<file path="src/rtl/control_pkg.sv">
// control_pkg: shared types and constants for the control_unit sequencer.
//   - state_e    : sequencer states (WAIT only reachable with CONTROL_UNIT_STEP_EN)
//   - OPC_*      : opcode byte values
//   - ZSRC_*     : z-source field encodings, FLAG_* : bit indices into flags[0:5]
//   - ALU_*      : ALU operation codes
//   - decode()   : opcode -> {flags, alu_op, illegal}
package control_pkg;

  localparam int W       = 8;
  localparam int FLAGS_W = 6;
  localparam int OP_W    = 4;

  typedef enum logic [2:0] {
    ST_FETCH  = 3'd0,
    ST_DECODE = 3'd1,
    ST_EXEC   = 3'd2,
    ST_HALT   = 3'd3,
    ST_WAIT   = 3'd4
  } state_e;

  localparam logic [W-1:0] OPC_NOP  = 8'h00;
  localparam logic [W-1:0] OPC_LDI  = 8'h01;
  localparam logic [W-1:0] OPC_MOV  = 8'h02;
  localparam logic [W-1:0] OPC_ADD  = 8'h03;
  localparam logic [W-1:0] OPC_ADDI = 8'h04;
  localparam logic [W-1:0] OPC_SUB  = 8'h05;
  localparam logic [W-1:0] OPC_SUBI = 8'h06;
  localparam logic [W-1:0] OPC_JMP  = 8'h07;
  localparam logic [W-1:0] OPC_JZ   = 8'h08;
  localparam logic [W-1:0] OPC_HALT = 8'h0F;

  localparam logic [1:0] ZSRC_NONE   = 2'd0;
  localparam logic [1:0] ZSRC_I2     = 2'd1;
  localparam logic [1:0] ZSRC_X      = 2'd2;
  localparam logic [1:0] ZSRC_RESULT = 2'd3;

  localparam int FLAG_ZSRC_HI = 0;
  localparam int FLAG_ZSRC_LO = 1;
  localparam int FLAG_B_SEL   = 2;
  localparam int FLAG_Z_WR    = 3;
  localparam int FLAG_X_RD    = 4;
  localparam int FLAG_Y_RD    = 5;

  localparam logic [OP_W-1:0] ALU_ADD    = 4'd0;
  localparam logic [OP_W-1:0] ALU_SUB    = 4'd1;
  localparam logic [OP_W-1:0] ALU_PASS_A = 4'd2;

  typedef struct packed {
    logic [0:FLAGS_W-1] flags;
    logic [OP_W-1:0]    alu_op;
    logic               illegal;
  } decode_t;

  function automatic logic [0:FLAGS_W-1] mk_flags(input logic [1:0] zsrc, input logic b_sel,
                                                  input logic z_wr, input logic x_rd,
                                                  input logic y_rd);
    logic [0:FLAGS_W-1] f;
    f[FLAG_ZSRC_HI] = zsrc[1];
    f[FLAG_ZSRC_LO] = zsrc[0];
    f[FLAG_B_SEL]   = b_sel;
    f[FLAG_Z_WR]    = z_wr;
    f[FLAG_X_RD]    = x_rd;
    f[FLAG_Y_RD]    = y_rd;
    return f;
  endfunction

  function automatic decode_t decode(input logic [W-1:0] opcode);
    decode_t d;
    d.flags   = '0;
    d.alu_op  = ALU_ADD;
    d.illegal = 1'b0;
    case (opcode)
      OPC_NOP, OPC_JMP, OPC_HALT: ;
      OPC_LDI:  d.flags = mk_flags(ZSRC_I2, 1'b0, 1'b1, 1'b0, 1'b0);
      OPC_MOV:  d.flags = mk_flags(ZSRC_X, 1'b0, 1'b1, 1'b1, 1'b0);
      OPC_ADD:  d.flags = mk_flags(ZSRC_RESULT, 1'b1, 1'b1, 1'b1, 1'b1);
      OPC_ADDI: d.flags = mk_flags(ZSRC_RESULT, 1'b0, 1'b1, 1'b1, 1'b0);
      OPC_SUB: begin
        d.flags  = mk_flags(ZSRC_RESULT, 1'b1, 1'b1, 1'b1, 1'b1);
        d.alu_op = ALU_SUB;
      end
      OPC_SUBI: begin
        d.flags  = mk_flags(ZSRC_RESULT, 1'b0, 1'b1, 1'b1, 1'b0);
        d.alu_op = ALU_SUB;
      end
      OPC_JZ: begin
        d.flags  = mk_flags(ZSRC_NONE, 1'b0, 1'b0, 1'b1, 1'b0);
        d.alu_op = ALU_PASS_A;
      end
      default: d.illegal = 1'b1;  // undefined opcodes behave as NOP
    endcase
    return d;
  endfunction

endpackage

</file>
<file path="src/rtl/control_unit_decoder.sv">
// ctl_decoder: combinational opcode lookup.
// Ports:
//   opcode_i  in  [W-1:0]        instruction opcode byte
//   flags_o   out [0:FLAGS_W-1]  router flag vector for this opcode
//   alu_op_o  out [OP_W-1:0]     ALU operation select
//   illegal_o out                opcode is undefined
//   halt_o    out                opcode is HALT
module ctl_decoder
  import control_pkg::*;
(
  input  logic [W-1:0]       opcode_i,
  output logic [0:FLAGS_W-1] flags_o,
  output logic [OP_W-1:0]    alu_op_o,
  output logic               illegal_o,
  output logic               halt_o
);

  decode_t dec;

  assign dec       = decode(opcode_i);
  assign flags_o   = dec.flags;
  assign alu_op_o  = dec.alu_op;
  assign illegal_o = dec.illegal;
  assign halt_o    = (opcode_i == OPC_HALT);

endmodule

</file>
<file path="src/rtl/control_unit.sv">
// control_unit: multi-cycle FETCH/DECODE/EXEC sequencer with program counter.
// Optional macro CONTROL_UNIT_STEP_EN adds step_i and a WAIT state before
// every fetch (including the first one after reset).
// Ports:
//   clk_i, reset_i (async, active-high)
//   mem_addr_o/mem_req_o/mem_ack_i/mem_data_i : program memory read handshake
//   flags_o, alu_op_o : decoded controls, nonzero only during EXEC
//   i1_o, i2_o, i3_o  : latched instruction arguments
//   alu_zero_i        : ALU zero result, used by JZ in EXEC
//   pc_o, halted_o, illegal_o (sticky)
module control_unit
  import control_pkg::*;
(
  input  logic               clk_i,
  input  logic               reset_i,
`ifdef CONTROL_UNIT_STEP_EN
  input  logic               step_i,
`endif
  output logic [W-1:0]       mem_addr_o,
  output logic               mem_req_o,
  input  logic               mem_ack_i,
  input  logic [W-1:0]       mem_data_i,
  output logic [0:FLAGS_W-1] flags_o,
  output logic [W-1:0]       i1_o,
  output logic [W-1:0]       i2_o,
  output logic [W-1:0]       i3_o,
  output logic [OP_W-1:0]    alu_op_o,
  input  logic               alu_zero_i,
  output logic [W-1:0]       pc_o,
  output logic               halted_o,
  output logic               illegal_o
);

`ifdef CONTROL_UNIT_STEP_EN
  localparam state_e RESET_STATE = ST_WAIT;
`else
  localparam state_e RESET_STATE = ST_FETCH;
`endif

  state_e             state_q, state_d;
  logic [W-1:0]       pc_q, pc_d;
  logic [1:0]         cnt_q, cnt_d;
  logic               req_q, req_d;
  logic [W-1:0]       addr_q, addr_d;
  logic [0:FLAGS_W-1] flags_q, flags_d;
  logic [OP_W-1:0]    alu_op_q, alu_op_d;
  logic               illegal_q, illegal_d;
  logic               capture;
  logic [W-1:0]       slot_q [4];  // 0=opcode, 1..3=i1..i3
  logic [W-1:0]       pc_next;
  logic               taken;

  logic [0:FLAGS_W-1] dec_flags;
  logic [OP_W-1:0]    dec_alu_op;
  logic               dec_illegal;
  logic               dec_halt;

  ctl_decoder u_dec (
    .opcode_i (slot_q[0]),
    .flags_o  (dec_flags),
    .alu_op_o (dec_alu_op),
    .illegal_o(dec_illegal),
    .halt_o   (dec_halt)
  );

  // One capture register per instruction byte, written when its ack arrives.
  generate
    for (genvar gi = 0; gi < 4; gi++) begin : g_slot
      always_ff @(posedge clk_i or posedge reset_i) begin
        if (reset_i) begin
          slot_q[gi] <= '0;
        end else if (capture && (cnt_q == 2'(gi))) begin
          slot_q[gi] <= mem_data_i;
        end
      end
    end
  endgenerate

  assign taken   = (slot_q[0] == OPC_JMP) || ((slot_q[0] == OPC_JZ) && alu_zero_i);
  assign pc_next = taken ? slot_q[1] : pc_q + W'(4);

  always_comb begin
    state_d   = state_q;
    pc_d      = pc_q;
    cnt_d     = cnt_q;
    req_d     = req_q;
    addr_d    = addr_q;
    flags_d   = '0;
    alu_op_d  = '0;
    illegal_d = illegal_q;
    capture   = 1'b0;
    case (state_q)
      ST_FETCH: begin
        if (!req_q) begin
          // First fetch after reset: raise the request this cycle.
          req_d  = 1'b1;
          addr_d = pc_q + W'(cnt_q);
        end else if (mem_ack_i) begin
          capture = 1'b1;
          cnt_d   = cnt_q + 2'd1;
          if (cnt_q == 2'd3) begin
            req_d   = 1'b0;
            state_d = ST_DECODE;
          end else begin
            addr_d = pc_q + W'(cnt_q) + W'(1);  // wraps past 0xFF naturally
          end
        end
      end
      ST_DECODE: begin
        illegal_d = illegal_q | dec_illegal;
        if (dec_halt) begin
          state_d = ST_HALT;
        end else begin
          flags_d  = dec_flags;
          alu_op_d = dec_alu_op;
          state_d  = ST_EXEC;
        end
      end
      ST_EXEC: begin
        pc_d = pc_next;
`ifdef CONTROL_UNIT_STEP_EN
        state_d = ST_WAIT;
`else
        // Issue the next request straight away so the fetch starts next cycle.
        state_d = ST_FETCH;
        req_d   = 1'b1;
        addr_d  = pc_next;
`endif
      end
`ifdef CONTROL_UNIT_STEP_EN
      ST_WAIT: begin
        if (step_i) begin
          state_d = ST_FETCH;
          req_d   = 1'b1;
          addr_d  = pc_q;
        end
      end
`endif
      ST_HALT: ;
      default: state_d = ST_FETCH;
    endcase
  end

  always_ff @(posedge clk_i or posedge reset_i) begin
    if (reset_i) begin
      state_q   <= RESET_STATE;
      pc_q      <= '0;
      cnt_q     <= '0;
      req_q     <= 1'b0;
      addr_q    <= '0;
      flags_q   <= '0;
      alu_op_q  <= '0;
      illegal_q <= 1'b0;
    end else begin
      state_q   <= state_d;
      pc_q      <= pc_d;
      cnt_q     <= cnt_d;
      req_q     <= req_d;
      addr_q    <= addr_d;
      flags_q   <= flags_d;
      alu_op_q  <= alu_op_d;
      illegal_q <= illegal_d;
    end
  end

  assign mem_addr_o = addr_q;
  assign mem_req_o  = req_q;
  assign flags_o    = flags_q;
  assign alu_op_o   = alu_op_q;
  assign i1_o       = slot_q[1];
  assign i2_o       = slot_q[2];
  assign i3_o       = slot_q[3];
  assign pc_o       = pc_q;
  assign halted_o   = (state_q == ST_HALT);
  assign illegal_o  = illegal_q;

endmodule

</file>
<file path="config.mk">
export PLATFORM = ihp-sg13g2
export DESIGN_NAME = control_unit
export DESIGN_NICKNAME = d
export VERILOG_FILES = /design/src/rtl/control_pkg.sv /design/src/rtl/control_unit_decoder.sv /design/src/rtl/control_unit.sv
export SDC_FILE = /design/constraint.sdc
export NUM_CORES = 1
export LEC_CHECK = 0
export ABC_AREA = 1
export BUFFER_PORTS_ARGS = -buffer_cell sg13g2_buf_1
export CAP_MARGIN = 40
export CELL_PAD_IN_SITES_DETAIL_PLACEMENT = 1
export CELL_PAD_IN_SITES_GLOBAL_PLACEMENT = 1
export CORE_ASPECT_RATIO = 1.5
export CORE_MARGIN = 24
export CORE_UTILIZATION = 35
export CTS_BUF_LIST = sg13g2_buf_8
export CTS_CLUSTER_SIZE = 7
export DETAILED_ROUTE_END_ITERATION = 16
export HOLD_SLACK_MARGIN = 0.1
export PLACE_DENSITY_LB_ADDON = 0.1
export SETUP_SLACK_MARGIN = 0.3
export SLEW_MARGIN = 20
export SYNTH_ARGS = -nofsm -noshare
export SYNTH_HDL_FRONTEND = slang
export SYNTH_SLANG_ARGS = --single-unit
</file>
<file path="constraint.sdc">
create_clock -name clk_i -period 3.2 [get_ports clk_i]
set_clock_uncertainty 0.1 [all_clocks]
set_input_delay 0.32 -clock clk_i [delete_from_list [all_inputs] [get_ports clk_i]]
set_output_delay 0.32 -clock clk_i [all_outputs]
set_load 0.005 [all_outputs]
</file>
== After elaboration in Yosys (flattened, before gate mapping) ==
Cells that the tools add are included.
Word-level totals
  output and inout port bits: 53
  bits in registers: 65
  input port bits: 12
  logic and storage cells: 79
Cells by class
  add/sub/neg operators: 4
  reduce and logical (&&, ||, !) cells: 17
  bitwise gates (word level): 2
  mux-type cells: 24
  equality and inequality tests: 20
Operators with widths (number)
  $eq A8 B3 Y1 const B: 4
  $mux W8: 4
  $pmux W6 S5: 1
  $eq A8 B2 Y1 const B: 2
  $eq A8 B4 Y1 const B: 2
  $pmux W8 S2: 1
  $mux W6: 2
  $reduce_or A10 Y1: 1
  $mux W3: 3
  $pmux W3 S3: 1
  $add A8 B1 Y8 const B: 1
  $add A8 B2 Y8: 1
  $add A8 B3 Y8 const B: 1
  $eq A8 B1 Y1 const B: 1
  $logic_not A8 Y1: 1
  $mux W1: 8
  $mux W4: 2
  $eq A3 B2 Y1 const B: 2
  $ne A2 B2 Y1 const B: 3
  $ne A3 B3 Y1 const B: 2
  $reduce_and A3 Y1: 2
  $reduce_or A2 Y1: 3
  $logic_and A1 B1 Y1: 5
  $eq A2 B2 Y1 const B: 2
  other kinds (12): 12

== Depth between registers and ports, before layout ==
Gate-level depths: netlist of run 1.
  depth after elaboration: 6
  mapped depth: 12
  gate-level depth less buffers: 12

== Cells and area by module ==
Synthesis of run 1 repeated with hierarchy kept, for this count alone.
Unflattened totals
  cells, all modules: 359
  area total of the unflattened synthesis: 5689.8 µm²
Modules (own cells, without submodules)
  control_unit: times used 1, area each 5426.7 µm², cells an instance 327
  ctl_decoder: times used 1, area each 263.1 µm², cells an instance 32

== Worst setup path before layout of run 1 ==
No wires, ideal clock.
  kind: flip-flop to flip-flop
  from: register cnt_q[1]
  to: register addr_q[6], in the netlist mem_addr_o[6]
  setup slack: 2.021 ns
  data arrival time: 0.957 ns
  library setup time: 0.122 ns
  stages on the path, launching flop included: 13
  period minus slack after synthesis: 1.179 ns
  path through: dfrbpq_1 > nand2_1 > nand2_2 > nand2_2 > nand2_1 > nand2_2 > nor3_2 > nand2_2 > nand2_2 > nand2_2 > nand2_1 > nand3_1 > a21oi_1
Between the ends
  word-level cells in the longest chain between the ends: 6
RTL lines
  start, declared: line control_unit.sv:42  | logic [1:0] cnt_q, cnt_d;
  start signal, assigned: line control_unit.sv:157  | cnt_q <= cnt_d;
  $add A8 B2 Y8: line control_unit.sv:97, control_unit.sv:105
  $add A8 B1 Y8: line control_unit.sv:105  | addr_d = pc_q + W'(cnt_q) + W'(1);
  $mux W8: line control_unit.sv:101  | if (cnt_q == 2'd3) begin
  $mux W8: line control_unit.sv:98  | end else if (mem_ack_i) begin
  $mux W8: line control_unit.sv:94  | if (!req_q) begin
  $pmux W8 S2: line control_unit.sv:92  | case (state_q)
  end signal, assigned: line control_unit.sv:159  | addr_q <= addr_d;
  end, declared: line control_unit.sv:44  | logic [W-1:0] addr_q, addr_d;
Parallel ways exist; a longest one is shown, timed or not. The select of a mux whose other input is x is not followed.
A chain may end at the register's enable or synchronous reset.

== Worst setup path in the final report of run 1 ==
  from: register slot_q[28] (netlist name)
  to: register addr_q[4], in the netlist mem_addr_o[4]
Between the ends
  word-level cells in the longest chain between the ends: 5
RTL lines
  start, declared: line control_unit.sv:49  | logic [W-1:0] slot_q [4];
  start signal, assigned by index: line control_unit.sv:73  | slot_q[gi] <= mem_data_i;
  $eq A8 B4 Y1: line control_unit.sv:79  | assign taken = (slot_q[0] == OPC_JMP) || ((slot_q[0] == OPC_JZ) && alu_zero_i);
  $logic_and A1 B1 Y1: line control_unit.sv:79
  $logic_or A1 B1 Y1 (*): line control_unit.sv:79
  $mux W8 (*): line control_unit.sv:80  | assign pc_next = taken ? slot_q[1] : pc_q + W'(4);
  $pmux W8 S2 (*): line control_unit.sv:92
Mark *: on every way between the ends. The rest lies on a longest branch, timed or not.

==> results.json, run 1 <==
{
  "outcome": "finished with violations",
  "violations": "max-fanout violations",
  "synth_seq_cells": 61,
  "ant_nets": 0,
  "clk_latency_ps": 230,
  "hold_end": "state_q[1]",
  "r2r_cells": 9,
  "cts_setup_buffers": 0,
  "cp_slowest_stage_delay_ps": 240,
  "grtUsageTotal_pct": 5.75,
  "crit_path_top_delay_cell": "nand4_1",
  "ys.warnings.count": 1,
  "core_area_mm2": 0.0150,
  "leakagePower_uw": 0.542,
  "cp.required_ps": 3190,
  "fmax_ghz": 0.689,
  "cts-buffers-inserted": 17,
  "layout_min_cycle_time_ps": 1450,
  "grt_first_pass_wirelength_um": 18300,
  "worst_pin_slew_ps": 393,
  "hpwl_um": 9500,
  "detail_route.iter0.violations": 113,
  "dp.cells": 401,
  "rsz0062_at_grt": "no",
  "finalMaxSlewViolations": 0,
  "fill_cells": 1075,
  "wl_per_cell_um": 28.4,
  "cp_max_fo": 8,
  "min_path_type": "flop to flop",
  "cts_root_buffer": "buf_8",
  "holdCritStartpoint": "state_q[0]",
  "ys_types": 26,
  "start_util_pct": 36.5,
  "r2r_end": "mem_addr_o[4]",
  "p_per_area_mw_per_mm2": 488,
  "r2r_slack_ps": 1750,
  "clk_pin_slew_worst_paths_ps": 30,
  "clockBufferDepth": 2,
  "io_pins": 65,
  "synth.avg_cell_area_um2": 15.4,
  "r2r_start": "slot_q[28]",
  "yosysSeqAreaShare_pct": 54.6,
  "cts_sinks": 61,
  "die_h_um": 201,
  "setup_tns_ps": 0,
  "drive_gt1_share_pct": 12.1,
  "gp_congestion": 0.525,
  "cts_tree": "built",
  "drv_fanout": 1,
  "cts_resized": 0,
  "layout_worst_path_cycle_share_pct": 45.3,
  "peakVddDrop_mv": 4.90,
  "relSlewSlack_pct": 84.3,
  "crit_start": "slot_q[28]",
  "instances_no_fill": 421,
  "syn2layout_area_growth_pct": 13.3,
  "port-buffer-count": 62,
  "die_w_um": 150,
  "crit_chain": "nor2_2 -> nand4_1 -> nor3_2 -> nor2b_1 -> buf_1 -> o21ai_1 -> a21oi_1 -> nor2_1 -> a22oi_1",
  "grt_max_degree": 17,
  "worstPathArrival_ps": 1440,
  "num_rows": 39,
  "grt_pass1_vias": 2637,
  "fin_nets": 432,
  "synth_area_mm2": 0.00548,
  "tap-cell-count": 0,
  "drc": 0,
  "start_kind": "flop",
  "via_per_inst": 5.65,
  "worstSetupEndpointType": "flop",
  "critPathKind": "flop to flop",
  "timing.final.hold_violations": 0,
  "hold_buffers": 0,
  "globalRouteOverflowTotal": 0,
  "holdPathStages": 0,
  "diodes": 0,
  "synth_cells": 356,
  "drv_cap": 0,
  "routed_wl_um": 12000,
  "setup_violations": 0,
  "drtPass1Iterations": 4,
  "grt_antenna_before_repair": 0,
  "htreeDepth": 4,
  "num_vias": 2377,
  "die_area_mm2": 0.0302
}
==> metrics by stage <==
step | instance area (um2) | setup slack [ps] | total power, uW | util, % | hold WS (ps)
after floorplan | 5480 | 1500 | 2180 | - | 166
after global placement | 5790 | 1670 | 2450 | 38.6 | 169
after detailed placement | 5790 | 1650 | 2470 | 38.6 | 172
after CTS | 6210 | 1730 | 3080 | 41.4 | 182
after global routing | 6210 | 1540 | 3250 | 41.4 | 190
final | 6210 | 1750 | 3030 | 41.4 | 176
==> area by class of cell <==
type,count,area [um2],share of cell area (%)
clock buffer,17,401,6.46
multi-input combinational,206,1900,30.6
sequential,61,2990,48.2
inverter,49,279,4.50
timing repair buffer,83,604,9.74
tie,2,14.5,0.234
clock inverter,3,16.3,0.263
==> placed cells by master (no fill, tap or decap) <==
| cell type | count |
|---|---|
| o21ai_1 | 42 |
| inv_2 | 4 |
| nor2_2 | 7 |
| xnor2_1 | 8 |
| a21oi_2 | 2 |
| a21o_1 | 2 |
| nor3_2 | 4 |
| dfrbpq_1 | 61 |
| nand4_1 | 3 |
| inv_4 | 1 |
| and2_1 | 2 |
| nand2_1 | 37 |
| xor2_1 | 1 |
| nand2b_1 | 4 |
| buf_8 | 17 |
| nor2_1 | 30 |
| a21oi_1 | 25 |
| buf_2 | 1 |
| nand2_2 | 15 |
| a22oi_1 | 7 |
| nand3_1 | 14 |
| inv_1 | 47 |
| nor3_1 | 2 |
| buf_1 | 82 |
| tielo | 2 |
| nor2b_1 | 1 |
==> flip-flops by register name (all words and copies together), names as in the netlist <==
name        flops
i1_o            8
alu_op_o        2
pc_o            8
mem_req_o       1
state_q         2
i3_o            8
illegal_o       1
cnt_q           2
slot_q          8
flags_o         5
mem_addr_o      8
i2_o            8
==> worst max path at each step <==
stage	endpoint	slack (ps)	cells after the start
after detailed placement	i3_o[7]	1650	9
after global placement	mem_addr_o[0]	1670	7
after global routing	mem_addr_o[4]	1540	10
after floorplan	alu_op_o[0]	1500	1
final	mem_addr_o[4]	1750	9
after CTS	mem_addr_o[4]	1730	10
==> kinds of logic (layout without fill, tap and decap cells) <==
group                     after synthesis  after routing  share of synthesized area (%)
xor gates and xnor gates                9              9                           2.39
and+or+nand+nor                       119            119                           18.8
other                                   1              2                          0.133
AOI/OAI and AO/OA                      78             78                           13.5
DFF                                    61             61                           54.6
buffers and inverters                  88            152                           10.6
==> report_power, final <==
group / internal (uW) / switching, uW / total, uW
sequential: 1470 / 159 / 1630
clock: 388 / 214 / 602
combinational: 315 / 484 / 799
total: 2170 / 857 / 3030
==> per-layer routing <==
layer   track usage, %  wire, um
Metal3            9.08      5140
Metal5               0         0
Metal4               0        76
Metal2            14.5      6740
==> Yosys cell counts, drive strengths merged <==
library cell,count,area (um2)
o21ai,42,381
inv,49,279
nand4,3,32.7
xor2,1,14.5
xnor2,8,116
nor2b,1,9.07
tielo,1,7.26
nor3,6,83.5
a21oi,27,256
a22oi,7,75.9
a21o,2,25.4
nand2b,4,36.3
nand3,14,127
dfrbpq,61,2990
nor2,37,294
buf,39,301
and2,2,18.1
nand2,52,432
==> worst max-delay path, delay by kind of cell, from the launching register on <==
| kind | cells | cell delay, ps |
|---|---|---|
| AOI/OAI and AO/OA | 3 | 250 |
| buffers and inverters | 1 | 160 |
| DFF | 1 | 180 |
| and+or+nand+nor | 5 | 630 |
(Power assumes the default switching activity.)
==> inputs of run 2 (changes only) <==
ABC_AREA = 0   (was 1)
clock period = 1.52 ns   (was 3.2 ns; I/O delays follow)
==> run 2 against run 1 <==
The run still ends with max-fanout violations unresolved. Synthesized cell count shrank 17%. Design area grew 12%. Via count shrank 6.0%. Global-route usage shrank 0.28 points. Critical path depth shrank 1. Clock power grew 110%. Final cell count shrank 4.8%. Flip-flop and latch count is the same.
==> results.json, run 2 <==
{
  "outcome": "finished with violations",
  "violations": "max-fanout violations",
  "pre_cts_ws_ps": 115,
  "num_vias": 2235,
  "routed_wl_um": 11700,
  "setup_tns_ps": 0,
  "cts_root_buffer": "buf_8",
  "synth_top_area_cell": "dfrbpq_1",
  "dp.cells": 347,
  "drv_fanout": 1,
  "rsz0062_at_grt": "yes",
  "p_per_area_mw_per_mm2": 991,
  "io_pins": 65,
  "drive_gt1_share_pct": 20.0,
  "highest_layer": "Metal4",
  "fin_nets": 412,
  "synth_area_leaders": "dfrbpq_1 (54%), mux2_1 (11%), buf_1 (4.2%)",
  "cts_tree": "built",
  "layout.cells.most_common_list": "buf_1 (105), dfrbpq_1 (48), mux2_1 (34)",
  "ant_nets": 0,
  "die_w_um": 151,
  "wl_per_cell_um": 29.2,
  "finalMaxSlewViolations": 0,
  "relSlewSlack_pct": 90.2,
  "globalRouteOverflowTotal": 0,
  "grt_pass1_vias": 2479,
  "clk_pin_slew_worst_paths_ps": 30,
  "yosysSeqAreaShare_pct": 53.7,
  "metal3WireLength_um": 4670,
  "drv_cap": 0,
  "leakagePower_uw": 0.557,
  "grtUsageTotal_pct": 5.47,
  "worst_slack_ps": 296,
  "via_per_inst": 5.57,
  "r2r_slack_ps": 300,
  "worstPathArrival_ps": 1230,
  "die_area_mm2": 0.0306,
  "synth_cells": 295,
  "seq_area_mm2": 0.00301,
  "synth_seq_cells": 61,
  "start_kind": "flop",
  "crit_start": "slot_q[25]",
  "min_path_type": "flop to flop",
  "synth_area_mm2": 0.00556,
  "holdPathStages": 2,
  "synth_top_area_share_pct": 53.7,
  "start_util_pct": 35.8,
  "detail_route.iter0.violations": 104,
  "port-buffer-count": 62,
  "synthTopCellsByCount": "dfrbpq_1 (61), mux2_1 (34), buf_1 (32)",
  "syn2layout_area_growth_pct": 24.9,
  "clk_latency_ps": 230,
  "synth.avg_cell_area_um2": 18.9,
  "cp_max_fo": 5,
  "cts-buffers-inserted": 17,
  "setup_violations": 0,
  "diodes": 0,
  "clockBufferDepth": 2,
  "fill_cells": 1023,
  "htreeDepth": 4,
  "r2r_end": "mem_addr_o[0]",
  "tap-cell-count": 0,
  "ys.warnings.count": 1,
  "worst_pin_slew_ps": 244,
  "synth_ff_type": "dfrbpq_1",
  "hpwl_um": 9090,
  "ys_types": 30,
  "drtPass1Iterations": 4,
  "layout_worst_path_cycle_share_pct": 80.6,
  "num_rows": 40,
  "critPathKind": "flop to flop",
  "drc": 0,
  "grt_first_pass_wirelength_um": 18000,
  "r2r_cells": 8,
  "drt-metal2-wl_um": 7020,
  "holdCritStartpoint": "mem_addr_o[2]",
  "layout_min_cycle_time_ps": 1220,
  "instances_no_fill": 401,
  "multi_input_area_mm2": 0.00220,
  "grt_max_degree": 17,
  "final_common_cell": "buf_1",
  "hold_end": "mem_addr_o[2]",
  "synth.most_common_cell": "dfrbpq_1",
  "die_h_um": 202,
  "fmax_ghz": 0.817,
  "grt_antenna_before_repair": 0,
  "peakVddDrop_mv": 7.60,
  "dr_wl_metal4_um": 27,
  "cts_sinks": 61,
  "cp.required_ps": 1530,
  "r2r_start": "slot_q[25]",
  "gp_congestion": 0.494,
  "timing.final.hold_violations": 0,
  "worstSetupEndpointType": "flop",
  "core_area_mm2": 0.0155
}
run 2: cell count changes after synthesis, sizes merged, moves of 6 or more:
| cell | before | now |
|---|---|---|
| a21oi | 27 | 12 |
| and3 | 0 | 6 |
| inv | 49 | 12 |
| mux2 | 0 | 38 |
| nand2 | 52 | 20 |
| nor2 | 37 | 12 |
| o21ai | 42 | 15 |
| xor2 | 1 | 9 |
run 2: cells by family (layout without fill, tap and decap cells):
family	count (synthesis)	after routing	synth area share [%]
xor gates and xnor gates	17	17	4.44
buffers and inverters	56	161	8.32
AOI/OAI and AO/OA	41	41	7.46
and+or+nand+nor	81	81	13.4
other	1	2	0.130
DFF	61	61	53.7
muxes	38	38	12.5
run 2: how the worst max path moves through the flow:
stage | end | slack (ps) | cells after the start
detailed placement | mem_addr_o[4] | 110 | 8
finish | mem_addr_o[0] | 300 | 8
CTS | mem_addr_o[4] | 270 | 8
global placement | mem_addr_o[4] | 130 | 8
global route | flags_o[2] | 210 | 7
floorplan | slot_q[25] | 300 | 6
run 2: per-layer routing:
layer   global-route usage, %  vias to the layer above
Metal1                      -                     1235
Metal2                   14.5                      992
Metal3                   7.96                        8
Metal4                      0                        0
Metal5                      0                        -
run 2: layout make-up:
cell class	instances	area share (%)
clock buffers	17	5.77
clock inverters	3	0.235
inverters	12	0.992
multi-input cells	177	31.7
flip-flops and latches	61	43.4
tie cells	2	0.209
repair buffers	129	17.8
run 2: critical path: stages, from the launching register on:
cell      delay, ps
dfrbpq_2        180
nand2b_2        110
nor4_2          100
o21ai_1         120
buf_8           110
buf_8            80
mux2_1          120
a221oi_1        140
inv_1            50
run 2: metrics by stage:
stage	hold slack (ps)	instance area, um2	util (%)	power, uW
finish	183	6950	44.7	6880
global route	201	6950	44.7	7340
CTS	161	6660	42.9	6850
detailed placement	179	5920	38.1	5440
global placement	177	5920	38.1	5400
floorplan	148	5580	-	4860
run 2: what timing repair did:
action,in CTS,in global routing
setup buffers,11,14
endpoints found under the setup margin,47,54
hold buffers,9,0
pin swaps,8,18
resized for setup,24,33
hold endpoints to repair,36,0
run 2: where the power goes:
group	switching (uW)	internal (uW)
sequential	337	3160
clock	443	816
combinational	995	1130
total	1780	5110
==> inputs of run 3 (changes only) <==
clock period = 1.2 ns   (was 1.52 ns; I/O delays follow)
==> run 3 against run 2 <==
The run ends with max-fanout violations, negative setup slack unresolved. First-iteration DRC count up 9.6%. Core utilization up 3.7 points. Total power up 36%. Critical path depth down 1. Clock power up 35%. Fmax up 0.15%. Sequential power up 26%.
==> results.json, run 3 (synthesis gave the netlist of run 2 again) <==
{
  "outcome": "finished with violations",
  "violations": "max-fanout violations, negative setup slack",
  "worst_slack_ps": -22.5,
  "p_sw_uw": 2480,
  "timing.final.hold_violations": 0,
  "cts_root_buffer": "buf_8",
  "pre_cts_ws_ps": -72.6,
  "io_pins": 65,
  "clk_latency_ps": 230,
  "metal3WireLength_um": 4970,
  "globalRouteOverflowTotal": 0,
  "diodes": 0,
  "final_common_cell": "buf_1",
  "via_per_inst": 5.55,
  "grt_antenna_before_repair": 0,
  "r2r_slack_ps": -20,
  "cts-buffers-inserted": 17,
  "p_seq_share_pct": 47.0,
  "detail_route.iter0.violations": 114,
  "num_vias": 2463,
  "internal-power_uw": 6890,
  "worstPathArrival_ps": 1230,
  "start_kind": "flop",
  "port-buffer-count": 62,
  "power_frac_clock_pct": 18.2,
  "hold_ws_ps": 186,
  "layout.cells.most_common_list": "buf_1 (105), dfrbpq_1 (49), buf_8 (39)",
  "htreeDepth": 4,
  "drtPass1Iterations": 4,
  "rsz0062_at_grt": "yes",
  "drt-metal2-wl_um": 7730,
  "drive_gt1_share_pct": 26.6,
  "finalMaxSlewViolations": 0,
  "drc": 0,
  "die_h_um": 202,
  "cp_slowest_stage_delay_ps": 190,
  "fmax_ghz": 0.818,
  "dp.cells": 377,
  "relSlewSlack_pct": 90.9,
  "syn2layout_area_growth_pct": 35.2,
  "num_rows": 40,
  "dr_wl_metal4_um": 199,
  "cp.required_ps": 1210,
  "min_path_type": "input port to asynchronous set/reset pin",
  "drv_cap": 0,
  "layout_min_cycle_time_ps": 1220,
  "grt_max_degree": 17,
  "cts_sinks": 61,
  "r2r_end": "pc_o[0]",
  "clk_pin_slew_worst_paths_ps": 30,
  "grtUsageTotal_pct": 5.96,
  "wl_per_cell_um": 29.1,
  "tap-cell-count": 0,
  "start_util_pct": 35.8,
  "cp_max_fo": 8,
  "instances_no_fill": 444,
  "layout_worst_path_cycle_share_pct": 102,
  "die_area_mm2": 0.0306,
  "crit_chain": "nand2b_2 -> nor4_2 -> o21ai_1 -> buf_4 -> buf_1 -> nor2_2 -> mux2_1",
  "fin_nets": 443,
  "crit_path_top_delay_cell": "dfrbpq_2",
  "core_area_mm2": 0.0155,
  "hpwl_um": 9590,
  "r2r_start": "slot_q[25]",
  "drv_fanout": 1,
  "peakVddDrop_mv": 12.0,
  "crit_family": "simple AND/OR/NAND/NOR gates",
  "swShare_pct": 26.5,
  "setup_violations": 6,
  "clockBufferDepth": 2,
  "worst_pin_slew_ps": 228,
  "stdcell_area_mm2": 0.00752,
  "r2r_cells": 7,
  "leakagePower_uw": 0.520,
  "grt_pass1_vias": 2675,
  "combPwrFrac_pct": 34.9,
  "cts_tree": "built",
  "ant_nets": 0,
  "p_per_area_mw_per_mm2": 1250,
  "highest_layer": "Metal4",
  "worstSetupEndpointType": "flop",
  "die_w_um": 151,
  "crit_buf_inv": 2,
  "critPathKind": "flop to flop",
  "routed_wl_um": 12900,
  "gp_congestion": 0.494,
  "grt_first_pass_wirelength_um": 19500,
  "setup_tns_ps": -103,
  "post_dp_cell_area_mm2": 0.00629
}
run 3: cell count changes in the layout (fill, tap and decap cells not counted), sizes merged:
cell,previous run,this run
buf,137,167
inv,15,27
dlygate4sd3,9,10
run 3: power groups by stage:
stage               sequential, uW  clock [uW]  combinational (uW)
floorplan                     4290           0                1960
global placement              4400           0                2740
detailed placement            4400           0                2780
CTS                           4410        1750                3110
global route                  4500        1850                3620
finish                        4400        1700                3270
run 3: final cells by class:
type | instances | area [um2]
Inverter | 12 | 78.0
Multi-Input combinational cell | 177 | 2250
Tie cell | 2 | 14.5
Timing Repair Buffer | 160 | 1690
Sequential cell | 61 | 3010
Clock buffer | 17 | 401
Clock inverter | 15 | 81.6
Fill cell | 1033 | 8010
run 3: metal layers:
metal   track usage [%]  vias to the layer above
Metal4                0                        0
Metal2             15.8                     1126
Metal5                0                        -
Metal3             8.65                       24
Metal1                -                     1313
run 3: repair_timing:
| action | 4_1_cts | 5_1_grt |
|---|---|---|
| setup buffers | 15 | 10 |
| hold buffers | 10 | 0 |
| endpoints found under the setup margin | 62 | 66 |
| endpoints found under the hold margin | 38 | 0 |
| pin swaps | 16 | 13 |
| resized for setup | 50 | 31 |
run 3: metrics by stage:
step	utilization, %	total power [uW]
6_report	48.4	9370
5_1_grt	48.4	9960
4_1_cts	47.0	9270
3_5_place_dp	40.5	7190
3_3_place_gp	40.5	7140
2_1_floorplan	-	6250
run 3: worst max path at each step:
stage	startpoint	to	slack, ps	cells after the start
2_1_floorplan	slot_q[25]	mem_addr_o[2]	40	8
4_1_cts	slot_q[25]	mem_addr_o[4]	-30	8
5_1_grt	slot_q[25]	mem_addr_o[2]	-120	8
3_3_place_gp	slot_q[25]	mem_addr_o[5]	-80	9
6_report	slot_q[25]	pc_o[0]	-20	7
3_5_place_dp	slot_q[25]	mem_addr_o[5]	-70	9
run 3: worst reg2reg max path, stage delays in order, from the launching register on:
cell	delay [ps]
dfrbpq_2	190
nand2b_2	110
nor4_2	90
o21ai_1	90
buf_4	120
buf_1	100
nor2_2	110
mux2_1	190
